### src/rtl/mem_req_pkg.sv
// Shared types and widths for the memory request initiator.
package mem_req_pkg;

   localparam int unsigned ADDR_W = 32;
   localparam int unsigned DATA_W = 32;
   localparam int unsigned STRB_W = 4;
   localparam int unsigned STAT_REQ_W = 32;
   localparam int unsigned STAT_TO_W = 16;

   localparam logic FUNC_LOAD  = 1'b0;
   localparam logic FUNC_STORE = 1'b1;

   typedef enum logic [1:0] {
      IDLE = 2'd0,
      REQ  = 2'd1,
      WAIT = 2'd2,
      RESP = 2'd3
   } state_t;

   typedef struct packed {
      logic [ADDR_W-1:0] addr;
      logic [DATA_W-1:0] data;
      logic              func;
      logic [STRB_W-1:0] wstrb;
   } mem_req_t;

endpackage

### src/rtl/mem_req_initiator.sv
// Blocking single-outstanding bus initiator: client command -> out_req -> out_resp -> client result.
// A silent responder is cut off after TIMEOUT wait cycles; its late reply is swallowed via the stale flag.
// Optional build macro MEM_REQ_INIT_STATS_EN adds handshake and timeout counters.
module mem_req_initiator
   import mem_req_pkg::*;
#(
   parameter int unsigned TIMEOUT = 1024,
   parameter int unsigned CNT_W   = 16
) (
   input  logic              clock,
   input  logic              reset,
   input  logic              cmd_valid,
   output logic              cmd_ready,
   input  logic [ADDR_W-1:0] cmd_addr,
   input  logic [DATA_W-1:0] cmd_data,
   input  logic              cmd_func,
   input  logic [STRB_W-1:0] cmd_wstrb,
   output logic              rsp_valid,
   input  logic              rsp_ready,
   output logic [DATA_W-1:0] rsp_data,
   output logic              rsp_err,
   output logic              out_req_valid,
   input  logic              out_req_ready,
   output logic              out_req_bits_is_aligned,
   output logic [ADDR_W-1:0] out_req_bits_addr,
   output logic [DATA_W-1:0] out_req_bits_data,
   output logic              out_req_bits_func,
   output logic [STRB_W-1:0] out_req_bits_wstrb,
   output logic              out_resp_ready,
   input  logic              out_resp_valid,
   input  logic [DATA_W-1:0] out_resp_bits_data,
   output logic              err_spurious
`ifdef MEM_REQ_INIT_STATS_EN
   ,
   output logic [STAT_REQ_W-1:0] stat_req_cnt,
   output logic [STAT_TO_W-1:0]  stat_timeout_cnt
`endif
);

   state_t            state_q, state_d;
   mem_req_t          req_q, req_d;
   logic              aligned_q, aligned_d;
   logic [CNT_W-1:0]  cnt_q, cnt_d;
   logic              stale_q, stale_d;
   logic [DATA_W-1:0] rsp_data_q, rsp_data_d;
   logic              rsp_err_q, rsp_err_d;
   logic              spur_q, spur_d;
   logic              cmd_ready_q, cmd_ready_d;
   logic              req_valid_q, req_valid_d;
   logic              rsp_valid_q, rsp_valid_d;
   logic              req_hs;
   logic              timeout_hit;

   // Next-state, datapath and registered-output decode.
   always_comb begin
      state_d     = state_q;
      req_d       = req_q;
      aligned_d   = aligned_q;
      cnt_d       = cnt_q;
      stale_d     = stale_q;
      rsp_data_d  = rsp_data_q;
      rsp_err_d   = rsp_err_q;
      spur_d      = spur_q;
      req_hs      = 1'b0;
      timeout_hit = 1'b0;

      unique case (state_q)
         IDLE: begin
            if (cmd_valid && cmd_ready_q) begin
               req_d.addr  = cmd_addr;
               req_d.data  = cmd_data;
               req_d.func  = cmd_func;
               req_d.wstrb = cmd_wstrb;
               aligned_d   = (cmd_addr[1:0] == 2'b00);
               state_d     = REQ;
            end
         end
         REQ: begin
            if (out_req_ready) begin
               req_hs  = 1'b1;
               cnt_d   = '0;
               state_d = WAIT;
            end
         end
         WAIT: begin
            cnt_d = cnt_q + CNT_W'(1);
            // A response in the timeout cycle still wins.
            if (out_resp_valid) begin
               rsp_data_d = (req_q.func == FUNC_LOAD) ? out_resp_bits_data : '0;
               rsp_err_d  = 1'b0;
               state_d    = RESP;
            end else if (cnt_q == CNT_W'(TIMEOUT - 1)) begin
               timeout_hit = 1'b1;
               rsp_data_d  = '0;
               rsp_err_d   = 1'b1;
               stale_d     = 1'b1;
               state_d     = RESP;
            end
         end
         RESP: begin
            if (rsp_ready) begin
               state_d = IDLE;
            end
         end
         default: state_d = IDLE;
      endcase

      // Out-of-window responses: first one after a timeout is the late reply, others are spurious.
      if (out_resp_valid && (state_q != WAIT)) begin
         if (stale_q) begin
            stale_d = 1'b0;
         end else begin
            spur_d = 1'b1;
         end
      end

      cmd_ready_d = (state_d == IDLE) && !stale_d;
      req_valid_d = (state_d == REQ);
      rsp_valid_d = (state_d == RESP);
   end

   // State and output registers.
   always_ff @(posedge clock or negedge reset) begin
      if (!reset) begin
         state_q     <= IDLE;
         req_q       <= '0;
         aligned_q   <= 1'b0;
         cnt_q       <= '0;
         stale_q     <= 1'b0;
         rsp_data_q  <= '0;
         rsp_err_q   <= 1'b0;
         spur_q      <= 1'b0;
         cmd_ready_q <= 1'b0;
         req_valid_q <= 1'b0;
         rsp_valid_q <= 1'b0;
      end else begin
         state_q     <= state_d;
         req_q       <= req_d;
         aligned_q   <= aligned_d;
         cnt_q       <= cnt_d;
         stale_q     <= stale_d;
         rsp_data_q  <= rsp_data_d;
         rsp_err_q   <= rsp_err_d;
         spur_q      <= spur_d;
         cmd_ready_q <= cmd_ready_d;
         req_valid_q <= req_valid_d;
         rsp_valid_q <= rsp_valid_d;
      end
   end

`ifdef MEM_REQ_INIT_STATS_EN
   logic [STAT_REQ_W-1:0] stat_req_q;
   logic [STAT_TO_W-1:0]  stat_to_q;

   // Handshake counter wraps; timeout counter saturates.
   always_ff @(posedge clock or negedge reset) begin
      if (!reset) begin
         stat_req_q <= '0;
         stat_to_q  <= '0;
      end else begin
         if (req_hs) begin
            stat_req_q <= stat_req_q + STAT_REQ_W'(1);
         end
         if (timeout_hit && (stat_to_q != '1)) begin
            stat_to_q <= stat_to_q + STAT_TO_W'(1);
         end
      end
   end

   assign stat_req_cnt     = stat_req_q;
   assign stat_timeout_cnt = stat_to_q;
`endif

   assign cmd_ready               = cmd_ready_q;
   assign out_req_valid           = req_valid_q;
   assign rsp_valid               = rsp_valid_q;
   assign rsp_data                = rsp_data_q;
   assign rsp_err                 = rsp_err_q;
   assign err_spurious            = spur_q;
   assign out_req_bits_is_aligned = aligned_q;
   assign out_req_bits_addr       = req_q.addr;
   assign out_req_bits_data       = req_q.data;
   assign out_req_bits_func       = req_q.func;
   assign out_req_bits_wstrb      = req_q.wstrb;
   assign out_resp_ready          = 1'b1;

endmodule

### config.mk
export PLATFORM = ihp-sg13g2
export DESIGN_NAME = mem_req_initiator
export DESIGN_NICKNAME = d
export VERILOG_FILES = /design/src/rtl/mem_req_pkg.sv /design/src/rtl/mem_req_initiator.sv
export SDC_FILE = /design/constraint.sdc
export NUM_CORES = 1
export LEC_CHECK = 0
export BUFFER_PORTS_ARGS = -buffer_cell sg13g2_buf_4
export CAP_MARGIN = 20
export CORE_MARGIN = 35
export CORE_UTILIZATION = 54
export CTS_CLUSTER_SIZE = 6
export DETAILED_ROUTE_END_ITERATION = 6
export PLACE_DENSITY = 0.88
export SETUP_SLACK_MARGIN = 0.02
export SLEW_MARGIN = 20
export SYNTH_ARGS = -nofsm -noshare
export SYNTH_HDL_FRONTEND = slang
export SYNTH_SLANG_ARGS = --single-unit
### constraint.sdc
create_clock -name clock -period 3.2 [get_ports clock]
set_input_delay 0.48 -clock clock [delete_from_list [all_inputs] [get_ports clock]]
set_output_delay 0.48 -clock clock [all_outputs]
set_load 0.02 [all_outputs]
# Word-level counts from Yosys, hierarchy flattened
# Cells that the tools add are included.
# word_totals
in_bits	107
reg_bits	126
# classes
mux	18
n_addsub	1
eq_ne	8
bitwise	1
n_reduce_logical	13
# op_table
cell	n
32-bit two-way mux	3
16-bit one-hot mux with 2 select lines	1
16-bit by 1-bit adder with 16-bit output, second input constant	1
16-bit by 10-bit equality test with 1-bit output, second input constant	1
16-bit two-way mux	1
2-bit two-way mux	5
2-bit one-hot mux with 4 select lines	1
2-bit AND reduction	4
1-bit two-way mux	7
2-bit equality test, second input constant	3
2-bit zero test	3
2-bit by 1-bit equality test with 1-bit output, second input constant	2
2-bit != test, second input constant	2
2-bit nonzero test	2
1-bit logical AND	3
1-bit zero test	1
1-bit NOT	1

# Logic depth before layout (Yosys ltp)
# Gate-level depths: netlist of the first run.
# depth
word_depth	8
ltp_mapped	7

# Worst setup path before layout of the first run
# No wires, ideal clock.
# synth_timing
kind	flip-flop to flip-flop
from	register cnt_q[0]
to	register rsp_data_q[10], in the netlist rsp_data[10]
path_slack_ps	1888
path_stages_with_launch	6
period_less_slack_ps	1312
arrival_time_ps	1190
cell_sequence	dfrbpq_1 nand4_1 or4_1 nor4_2 buf_8 o21ai_1
# synth_between
elab_chain_cells	3
# synth_rtl
item	line_no	source
start, declared	mem_req_initiator.sv:43	logic [CNT_W-1:0] cnt_q, cnt_d;
start signal, assigned	mem_req_initiator.sv:140	cnt_q <= cnt_d;
16-bit by 10-bit equality test with 1-bit output	mem_req_initiator.sv:92	end else if (cnt_q == CNT_W'(TIMEOUT - 1)) begin
2-bit nonzero test (no line)	--	
2-bit AND reduction (no line)	--	
end signal, assigned	mem_req_initiator.sv:142	rsp_data_q <= rsp_data_d;
end, declared	mem_req_initiator.sv:45	logic [DATA_W-1:0] rsp_data_q, rsp_data_d;
# Every way passes these cells.
# A chain may end at the register's enable or synchronous reset.

# Worst setup path in the final report of the first run
# layout_timing
from	register cnt_q[0]
to	register rsp_data_q[29], in the netlist rsp_data[29]
# Same word-level chain as after synthesis.

==> flow_summary.json, run 1 <==
{
  "cts.sinks": 126,
  "place_congestion": 0.618,
  "cts_hold_buf": 0,
  "antenna_found_initial": 0,
  "ys_ff_latch": 126,
  "outcome": "finished with violations",
  "combPwrFrac_pct": 31.8,
  "path_clk_slew_ns": 0.04,
  "end_kind": "flop",
  "grt_overflow_total": 0,
  "slew_viol_final": 0,
  "failed_checks": "max-fanout violations",
  "cts_buffer_depth": 3,
  "crit_buf_inv": 2,
  "path_max_fanout": 8,
  "worstSetupStartpointType": "flop",
  "fin_nets": 830,
  "switchingPower_mw": 1.87,
  "seq_power_share_pct": 50.3,
  "layout_worst_path_cycle_share_pct": 54.8,
  "fin_util_pct": 80.0,
  "drive_gt1_share_pct": 36.5,
  "wl_mm": 29.2,
  "final.setup.tns_ns": 0,
  "io_buffers": 213,
  "synth_ff_type": "dfrbpq_1",
  "regArea_mm2": 0.00617,
  "wl_metal2_mm": 15.7,
  "syn_inst": 435,
  "synth_fp_nets": 542,
  "core-area_mm2": 0.0170,
  "grt_usage_pct": 9.14,
  "path_delay_family": "simple AND/OR/NAND/NOR gates",
  "yosysWarnings": 1,
  "ant_nets": 0,
  "wl_per_cell_um": 40.3,
  "ios": 215,
  "yosys.area.top_type": "dfrbpq_1",
  "grt_pass1_wl_mm": 41.0,
  "row_count": 34,
  "syn_area_per_cell_um2": 21.9,
  "power_frac_clock_pct": 17.9,
  "tritoncts": "done",
  "dr.first_iter.drc_count": 255,
  "taps": 0,
  "cts.repair.resized": 0,
  "cp_cell_sequence": "nand4_1, or4_1, nor4_2, buf_1, buf_1, o21ai_1",
  "rsz0062_at_grt": "no",
  "p_per_area_mw_per_mm2": 498,
  "vdd_drop_max_uv": 3960,
  "synth_top_area_share_pct": 64.7,
  "crit_top_cell": "buf_1",
  "firstDrtPassIters": 5,
  "grt_pass1_vias": 4651,
  "final-setup-viol-count": 0,
  "drv_fanout": 1,
  "start_util_pct": 56.1,
  "num_vias": 4548,
  "antenna_cells": 0,
  "viasPerCell": 6.29,
  "numCtsBuffers": 49,
  "hp-class": "input pin to flop",
  "h-tree-depth": 5,
  "multi_input_area_mm2": 0.00305,
  "worstMarginPinSlew_ns": 0.393,
  "synth_most_common_cell": "dfrbpq_1",
  "cp_data_arrival_time_ns": 2.04,
  "cp.required_ns": 3.49,
  "synthToLayoutAreaGrowth_pct": 42.8,
  "die_area_mm2": 0.0412,
  "fin_crit_ns": 1.75,
  "yosys-top-cells-count": "dfrbpq_1 (126), nand2_1 (75), mux2_1 (70)",
  "synth.area.top_cells": "dfrbpq_1 (65%), mux2_1 (13%), nand2_1 (5.7%)",
  "grt_max_degree": 17,
  "dp_hpwl_mm": 22.2,
  "fin_worst_skew_ns": 0.0139,
  "p_leak_nw": 358,
  "relSlewSlack_pct": 84.3,
  "clk-insertion-delay-late_ns": 0.43,
  "synth.distinct_cells": 29,
  "post-cts-setup-buffer-count": 0,
  "cap_violations": 0,
  "setup_ws_ns": 1.45,
  "critical_path.max_stage_delay_ns": 0.30,
  "final-hold-violation-count": 0,
  "die-width_um": 203,
  "seq_area_frac_synth_pct": 64.7,
  "synth_area_mm2": 0.00954,
  "criticalPathCategory": "flop to flop",
  "wl_metal3_mm": 12.8,
  "fillers": 555,
  "p_int_mw": 4.92,
  "swShare_pct": 27.6,
  "finalPower_mw": 6.79,
  "route.detailed.drc": 0,
  "max_freq_mhz": 570,
  "fp.dieH_um": 203,
  "fin_hold_ws_ns": 0.205,
  "metal4_length_um": 606,
  "dpl_worst_slack_ns": 1.41,
  "cpMaxStageDelayCell": "or4_1",
  "cts-root-buf": "buf_4"
}
==> sequential cells by signal (all words and copies together) (netlist names) <==
signal                   flops
cnt_q                       16
out_req_bits_is_aligned      1
out_req_bits_wstrb           4
rsp_err                      1
rsp_data                    32
out_req_valid                1
cmd_ready                    1
out_req_bits_addr           32
out_req_bits_data           32
out_req_bits_func            1
err_spurious                 1
state_q                      2
rsp_valid                    1
stale_q                      1
==> area by class of cell <==
type	count	share of cell area [%]
Inverter	12	0.479
Clock inverter	2	0.0799
Timing Repair Buffer	264	25.4
Multi-Input combinational cell	269	22.4
Tie cell	1	0.0533
Clock buffer	49	6.28
Sequential cell	126	45.3
==> kinds of logic (layout without fill, tap and decap cells) <==
family	after synthesis	count (layout)	share of synthesized area (%)
flip-flops	126	126	64.7
AND/OR/NAND/NOR	129	129	11.5
multiplexers	70	70	13.3
XOR/XNOR	2	2	0.304
AO/OA/AOI/OAI	68	68	6.88
other	1	1	0.0760
buffers and inverters	39	327	3.27
==> cell usage in the layout, fill, tap and decap left out, types with 9 or more instances in the layout <==
cell	count
buf_8	16
mux2_1	70
dfrbpq_1	126
nand3_1	9
buf_1	50
a21oi_1	10
nand2_1	75
inv_1	14
buf_4	246
o21ai_1	46
==> path summary, 6_finish.rpt <==
check	cells past startpoint	from	end	slack, ns
max in group asynchronous	5	reset	rsp_data[6]	2.05
worst max register to register	6	cnt_q[0]	rsp_data[29]	1.45
worst max-delay path	6	cnt_q[0]	rsp_data[29]	1.45
worst min register to register	2	rsp_err	rsp_err	0.30
worst min-delay path	3	out_resp_bits_data[11]	rsp_data[11]	0.21
min in group asynchronous	1	reset	cnt_q[2]	0.27
==> tightest hold or removal path: cells and delay by family <==
| family | cells | cell delay, ns |
|---|---|---|
| compound gates | 1 | 0.04 |
| buf+inv | 1 | 0.06 |
| simple gates | 1 | 0.03 |
==> power by group through the flow <==
stage               clock network, mW  logic, mW  registers [mW]
CTS                              1.22       2.18            3.41
detailed placement                  0       2.12            3.41
floorplan                           0      0.625            3.69
global placement                    0       2.07            3.39
global route                     1.30       2.29            3.45
finish                           1.22       2.16            3.41
==> per-layer routing <==
metal | share of wire [%] | GRT usage, % | vias up
Metal1 | - | - | 2189
Metal2 | 54 | 23.2 | 2238
Metal3 | 44 | 14.3 | 121
Metal4 | 2.1 | 0 | 0
Metal5 | 0 | 0 | -
==> metrics by stage <==
step                      cell area [µm²]  cells
after floorplan                      9540    435
after global placement              12800    672
after detailed placement            12800    672
after CTS                           13600    723
after global routing                13600    723
final                               13600    723
(Power assumes the default switching activity.)
==> inputs of run 2 (changes only) <==
--- a/config.mk
+++ b/config.mk
@@ -8,10 +8,10 @@
 export BUFFER_PORTS_ARGS = -buffer_cell sg13g2_buf_4
 export CAP_MARGIN = 20
 export CORE_MARGIN = 35
-export CORE_UTILIZATION = 54
+export CORE_UTILIZATION = 45
 export CTS_CLUSTER_SIZE = 6
 export DETAILED_ROUTE_END_ITERATION = 6
-export PLACE_DENSITY = 0.88
+export PLACE_DENSITY = 0.78
 export SETUP_SLACK_MARGIN = 0.02
 export SLEW_MARGIN = 20
 export SYNTH_ARGS = -nofsm -noshare
==> constraint.sdc (replaced) <==
create_clock -name clock -period 1.56 [get_ports clock]
set_input_delay 0.234 -clock clock [delete_from_list [all_inputs] [get_ports clock]]
set_output_delay 0.234 -clock clock [all_outputs]
set_load 0.02 [all_outputs]
==> run 2 against run 1 <==
  * Worst setup slack got worse by 1.3 ns
  * The flow still finishes with violations (max-fanout violations)
  * Combinational power increased by 100%
  * Count of clock-buffer cells in the layout stayed put
  * Largest cell class unchanged
  * Non-clock buffer count grew 15
  * Sequential power up 100%
  * Sequential share of layout area down 2.6 points
==> flow_summary.json, run 2 (synthesis gave the netlist of run 1 again) <==
{
  "outcome": "finished with violations",
  "failed_checks": "max-fanout violations",
  "final_cell_mix": "buf_4 (214), dfrbpq_1 (126), nand2_1 (75)",
  "post-cts-setup-buffer-count": 0,
  "relSlewSlack_pct": 85.7,
  "taps": 0,
  "cap_violations": 0,
  "max_freq_mhz": 718,
  "layout_commonest_cell": "buf_4",
  "ant_nets": 0,
  "end_kind": "flop",
  "fillers": 823,
  "cp.required_ns": 1.80,
  "antenna_cells": 0,
  "dp_hpwl_mm": 22.1,
  "grt_max_degree": 17,
  "fin_nets": 845,
  "slew_viol_final": 0,
  "worstSetupStartpointType": "flop",
  "dpl-instance-area_mm2": 0.0129,
  "hp-class": "input pin to flop",
  "grt_pass1_vias": 4676,
  "p_leak_nw": 525,
  "cts.repair.resized": 0,
  "ios": 215,
  "p_per_area_mw_per_mm2": 1080,
  "viasPerCell": 5.98,
  "fin_hold_ws_ns": 0.0295,
  "fp.dieH_um": 216,
  "io_buffers": 213,
  "core-area_mm2": 0.0203,
  "grt_usage_pct": 7.60,
  "criticalPathCategory": "flop to flop",
  "row_count": 37,
  "start_util_pct": 46.9,
  "die-width_um": 216,
  "antenna_found_initial": 0,
  "layout_worst_path_cycle_share_pct": 89.2,
  "place_congestion": 0.609,
  "drive_gt1_share_pct": 36.7,
  "numCtsBuffers": 49,
  "vdd_drop_max_uv": 24000,
  "path_clk_slew_ns": 0.03,
  "fin_crit_ns": 1.39,
  "stdcell_area_mm2": 0.0145,
  "wl_per_cell_um": 36.5,
  "cts-root-buf": "buf_8",
  "wl_mm": 26.9,
  "path_max_fanout": 8,
  "cp_data_arrival_time_ns": 1.63,
  "cts.sinks": 126,
  "h-tree-depth": 5,
  "final-setup-viol-count": 0,
  "cts_buffer_depth": 3,
  "drv_fanout": 1,
  "worstMarginPinSlew_ns": 0.358,
  "firstDrtPassIters": 4,
  "clk-insertion-delay-late_ns": 0.36,
  "die_area_mm2": 0.0465,
  "final-hold-violation-count": 0,
  "final.setup.tns_ns": 0,
  "tritoncts": "done",
  "grt_overflow_total": 0,
  "finalPower_mw": 15.6,
  "num_vias": 4415,
  "synthToLayoutAreaGrowth_pct": 51.5,
  "route.detailed.drc": 0,
  "dr.first_iter.drc_count": 288,
  "grt_pass1_wl_mm": 38.2,
  "rsz0062_at_grt": "no",
  "fin_worst_skew_ns": 0.00859
}
-- run 2: changes by cell type in the layout (fill, tap and decap cells not counted), sizes merged --
cell,delta
buf,+14
dlygate4sd3,+1
-- run 2: where the power goes --
part / internal, mW / switching [mW]
sequential: 6.38 / 0.563
clock: 3.04 / 1.22
combinational: 2.24 / 2.14
-- run 2: worst max-delay path, stage by stage, from the launching register on --
cell and delay [ns]:
dfrbpq_1 0.24, nand4_1 0.17, or4_1 0.28, nor4_2 0.18, buf_8 0.13, buf_1 0.17
o21ai_1 0.10
-- run 2: cell type report --
class                           instances  area [µm²]  share of cell area (%)
Clock buffer                           49        1500                    10.4
Clock inverter                          2        10.9                  0.0753
Inverter                               12        65.3                   0.452
Multi-Input combinational cell        269        3050                    21.1
Sequential cell                       126        6170                    42.7
Tie cell                                1        7.26                  0.0502
Timing Repair Buffer                  279        3640                    25.2
-- run 2: per-stage QoR --
stage	setup WS, ns	std cells	util (%)
CTS	0.174	737	71.0
floorplan	0.248	435	-
global placement	0.244	686	63.5
finish	0.168	738	71.1
global route	0.0749	738	71.1
detailed placement	0.171	686	63.5
-- run 2: repair_timing --
| item | in CTS | in global routing |
|---|---|---|
| endpoints found under the hold margin | 0 | 1 |
| endpoints found under the setup margin | 0 | 0 |
| hold buffers | 0 | 1 |
-- run 2: worst paths after layout --
| check | startpoint | end | slack [ns] | cells after the start |
|---|---|---|---|---|
| max in group asynchronous | reset | rsp_data[1] | 0.93 | 3 |
| setup / recovery | cnt_q[0] | rsp_data[30] | 0.17 | 6 |
| min in group asynchronous | reset | cnt_q[14] | 0.22 | 2 |
| hold reg to reg | rsp_data[7] | rsp_data[7] | 0.29 | 2 |
| hold / removal | out_resp_bits_data[21] | rsp_data[21] | 0.03 | 3 |
| setup reg to reg | cnt_q[0] | rsp_data[30] | 0.17 | 6 |
-- run 2: metal layers --
metal	part of all wire, %	wire [µm]	GRT usage, %	vias to the layer above
Metal1	-	-	-	2216
Metal2	54	14600	19.2	2117
Metal3	44	11900	11.9	82
Metal4	1.5	412	0.0944	0
Metal5	0	0	0	-
==> inputs of run 3 (changes only) <==
--- a/config.mk
+++ b/config.mk
@@ -7,10 +7,10 @@
 export LEC_CHECK = 0
 export BUFFER_PORTS_ARGS = -buffer_cell sg13g2_buf_4
 export CAP_MARGIN = 20
-export CORE_MARGIN = 35
 export CORE_UTILIZATION = 45
 export CTS_CLUSTER_SIZE = 6
 export DETAILED_ROUTE_END_ITERATION = 6
+export MAX_ROUTING_LAYER = Metal4
 export PLACE_DENSITY = 0.78
 export SETUP_SLACK_MARGIN = 0.02
 export SLEW_MARGIN = 20
==> run 3 against run 2 <==
  * The run still ends with max-fanout violations unresolved
  * Flip-flop and latch count is the same
  * Global-route usage rose by 5.7 points
  * Cell area is 0.43% lower
  * Via count fell by 0.86%
  * Critical path depth stayed put
  * Sequential power hardly changed
  * Utilization shrank 1.9 points
==> flow_summary.json, run 3 (synthesis gave the netlist of run 1 again) <==
{
  "failed_checks": "max-fanout violations",
  "reg2reg_to": "rsp_data[25]",
  "ant_nets": 0,
  "wl_metal3_mm": 9.96,
  "globalRoutemetal4Util_pct": 0,
  "fin_worst_skew_ns": 0.00326,
  "cap_violations": 0,
  "ios": 215,
  "min-delay-start": "out_resp_bits_data[14]",
  "wl_mm": 23.0,
  "dpl-instance-area_mm2": 0.0128,
  "grt_use_metal2_pct": 24.5,
  "synthToLayoutAreaGrowth_pct": 50.8,
  "grt_overflow_total": 0,
  "vdd_drop_max_uv": 9500,
  "criticalPathCategory": "flop to flop",
  "hold_path_end": "rsp_data[14]",
  "stdcell_area_mm2": 0.0144,
  "outcome": "finished with violations",
  "r2r_start": "cnt_q[1]",
  "fp.dieH_um": 181,
  "hold_depth": 3,
  "dr.first_iter.drc_count": 195,
  "cp.required_ns": 1.79,
  "grt_pass1_vias": 4682,
  "layout_worst_path_cycle_share_pct": 94.1,
  "drive_gt1_share_pct": 36.8,
  "antenna_cells": 0,
  "final-setup-viol-count": 0,
  "grt_usage_pct": 13.3,
  "io_buffers": 213,
  "tritoncts": "done",
  "dp_hpwl_mm": 18.1,
  "numCtsBuffers": 49,
  "relSlewSlack_pct": 82.6,
  "metal4_length_um": 475,
  "wl_metal2_mm": 12.6,
  "row_count": 38,
  "r2r_slack_ns": 0.09,
  "wl_per_cell_um": 31.2,
  "p_leak_nw": 555,
  "final_cell_mix": "buf_4 (215), dfrbpq_1 (126), nand2_1 (75)",
  "place_congestion": 0.747,
  "cts_hold_buf": 0,
  "die_area_mm2": 0.0326,
  "h-tree-depth": 5,
  "cp_data_arrival_time_ns": 1.70,
  "slew_viol_final": 0,
  "start_util_pct": 45.8,
  "cts-root-buf": "buf_8",
  "grt_use_metal3_pct": 14.9,
  "cts.sinks": 126,
  "final-hold-violation-count": 0,
  "num_vias": 4377,
  "hp-class": "input pin to flop",
  "fin_util_pct": 69.1,
  "taps": 0,
  "regArea_mm2": 0.00617,
  "clk-insertion-delay-late_ns": 0.36,
  "layout_commonest_cell": "buf_4",
  "firstDrtPassIters": 4,
  "die-width_um": 181,
  "antenna_found_initial": 0,
  "post_layout_nonfiller_instances": 736,
  "grt_max_degree": 17,
  "path_clk_slew_ns": 0.02,
  "fin_crit_ns": 1.47,
  "max_freq_mhz": 681,
  "worstMarginPinSlew_ns": 0.437,
  "top_usage_layer": "Metal2",
  "route.detailed.drc": 0,
  "fin_nets": 843,
  "viasPerCell": 5.95,
  "dpl.cell_count": 681,
  "fillers": 888,
  "r2r_cells": 6,
  "drv_fanout": 1,
  "multi_input_area_mm2": 0.00305,
  "end_kind": "flop",
  "p_per_area_mw_per_mm2": 1070,
  "grt_pass1_wl_mm": 35.6,
  "path_max_fanout": 8,
  "core-area_mm2": 0.0208,
  "finalPower_mw": 15.4,
  "cts_buffer_depth": 3,
  "worstSetupStartpointType": "flop"
}
[run 3: how the worst max path moves through the flow]
stage	from	end	cells past startpoint
finish	cnt_q[1]	rsp_data[25]	6
global route	cnt_q[1]	rsp_data[25]	6
CTS	cnt_q[0]	rsp_data[9]	6
detailed placement	cnt_q[0]	rsp_data[25]	6
global placement	cnt_q[0]	rsp_data[23]	6
floorplan	cnt_q[0]	rsp_data[10]	5
[run 3: timing repair]
action,4_1_cts,5_1_grt
resized for setup,0,1
setup buffers,0,4
endpoints found under the setup margin,0,9
[run 3: worst max-delay path, cell delays in order (launching register included)]
cell and delay [ns]:
dfrbpq_1 0.24, nand4_1 0.23, or4_1 0.32, nor4_2 0.14, buf_4 0.15, buf_1 0.16
o21ai_1 0.10
[run 3: final cells by class]
| class | count | area share, % |
|---|---|---|
| Clock inverter | 2 | 0.0756 |
| Tie cell | 1 | 0.0504 |
| Clock buffer | 49 | 10.5 |
| Timing Repair Buffer | 277 | 24.9 |
| Inverter | 12 | 0.454 |
| Sequential cell | 126 | 42.9 |
| Multi-Input combinational cell | 269 | 21.2 |
[run 3: routing by layer]
metal | vias up | share of wire [%]
Metal4 | 0 | 2.1
Metal2 | 2084 | 55
Metal5 | - | 0
Metal3 | 81 | 43
Metal1 | 2212 | -
[run 3: power breakdown]
part           switching [mW]  internal, mW
combinational            2.00          2.21
clock                    1.20          3.04
sequential              0.585          6.38
total                    3.79          11.6
[run 3: per-stage QoR]
stage / TNS [ns] / hold WS, ns / setup WS (ns)
finish: 0 / 0.0347 / 0.0915
global route: -0.00134 / 0.0112 / -0.00134
CTS: 0 / 0.0206 / 0.111
detailed placement: 0 / 0.289 / 0.137
global placement: 0 / 0.285 / 0.188
floorplan: 0 / 0.278 / 0.248
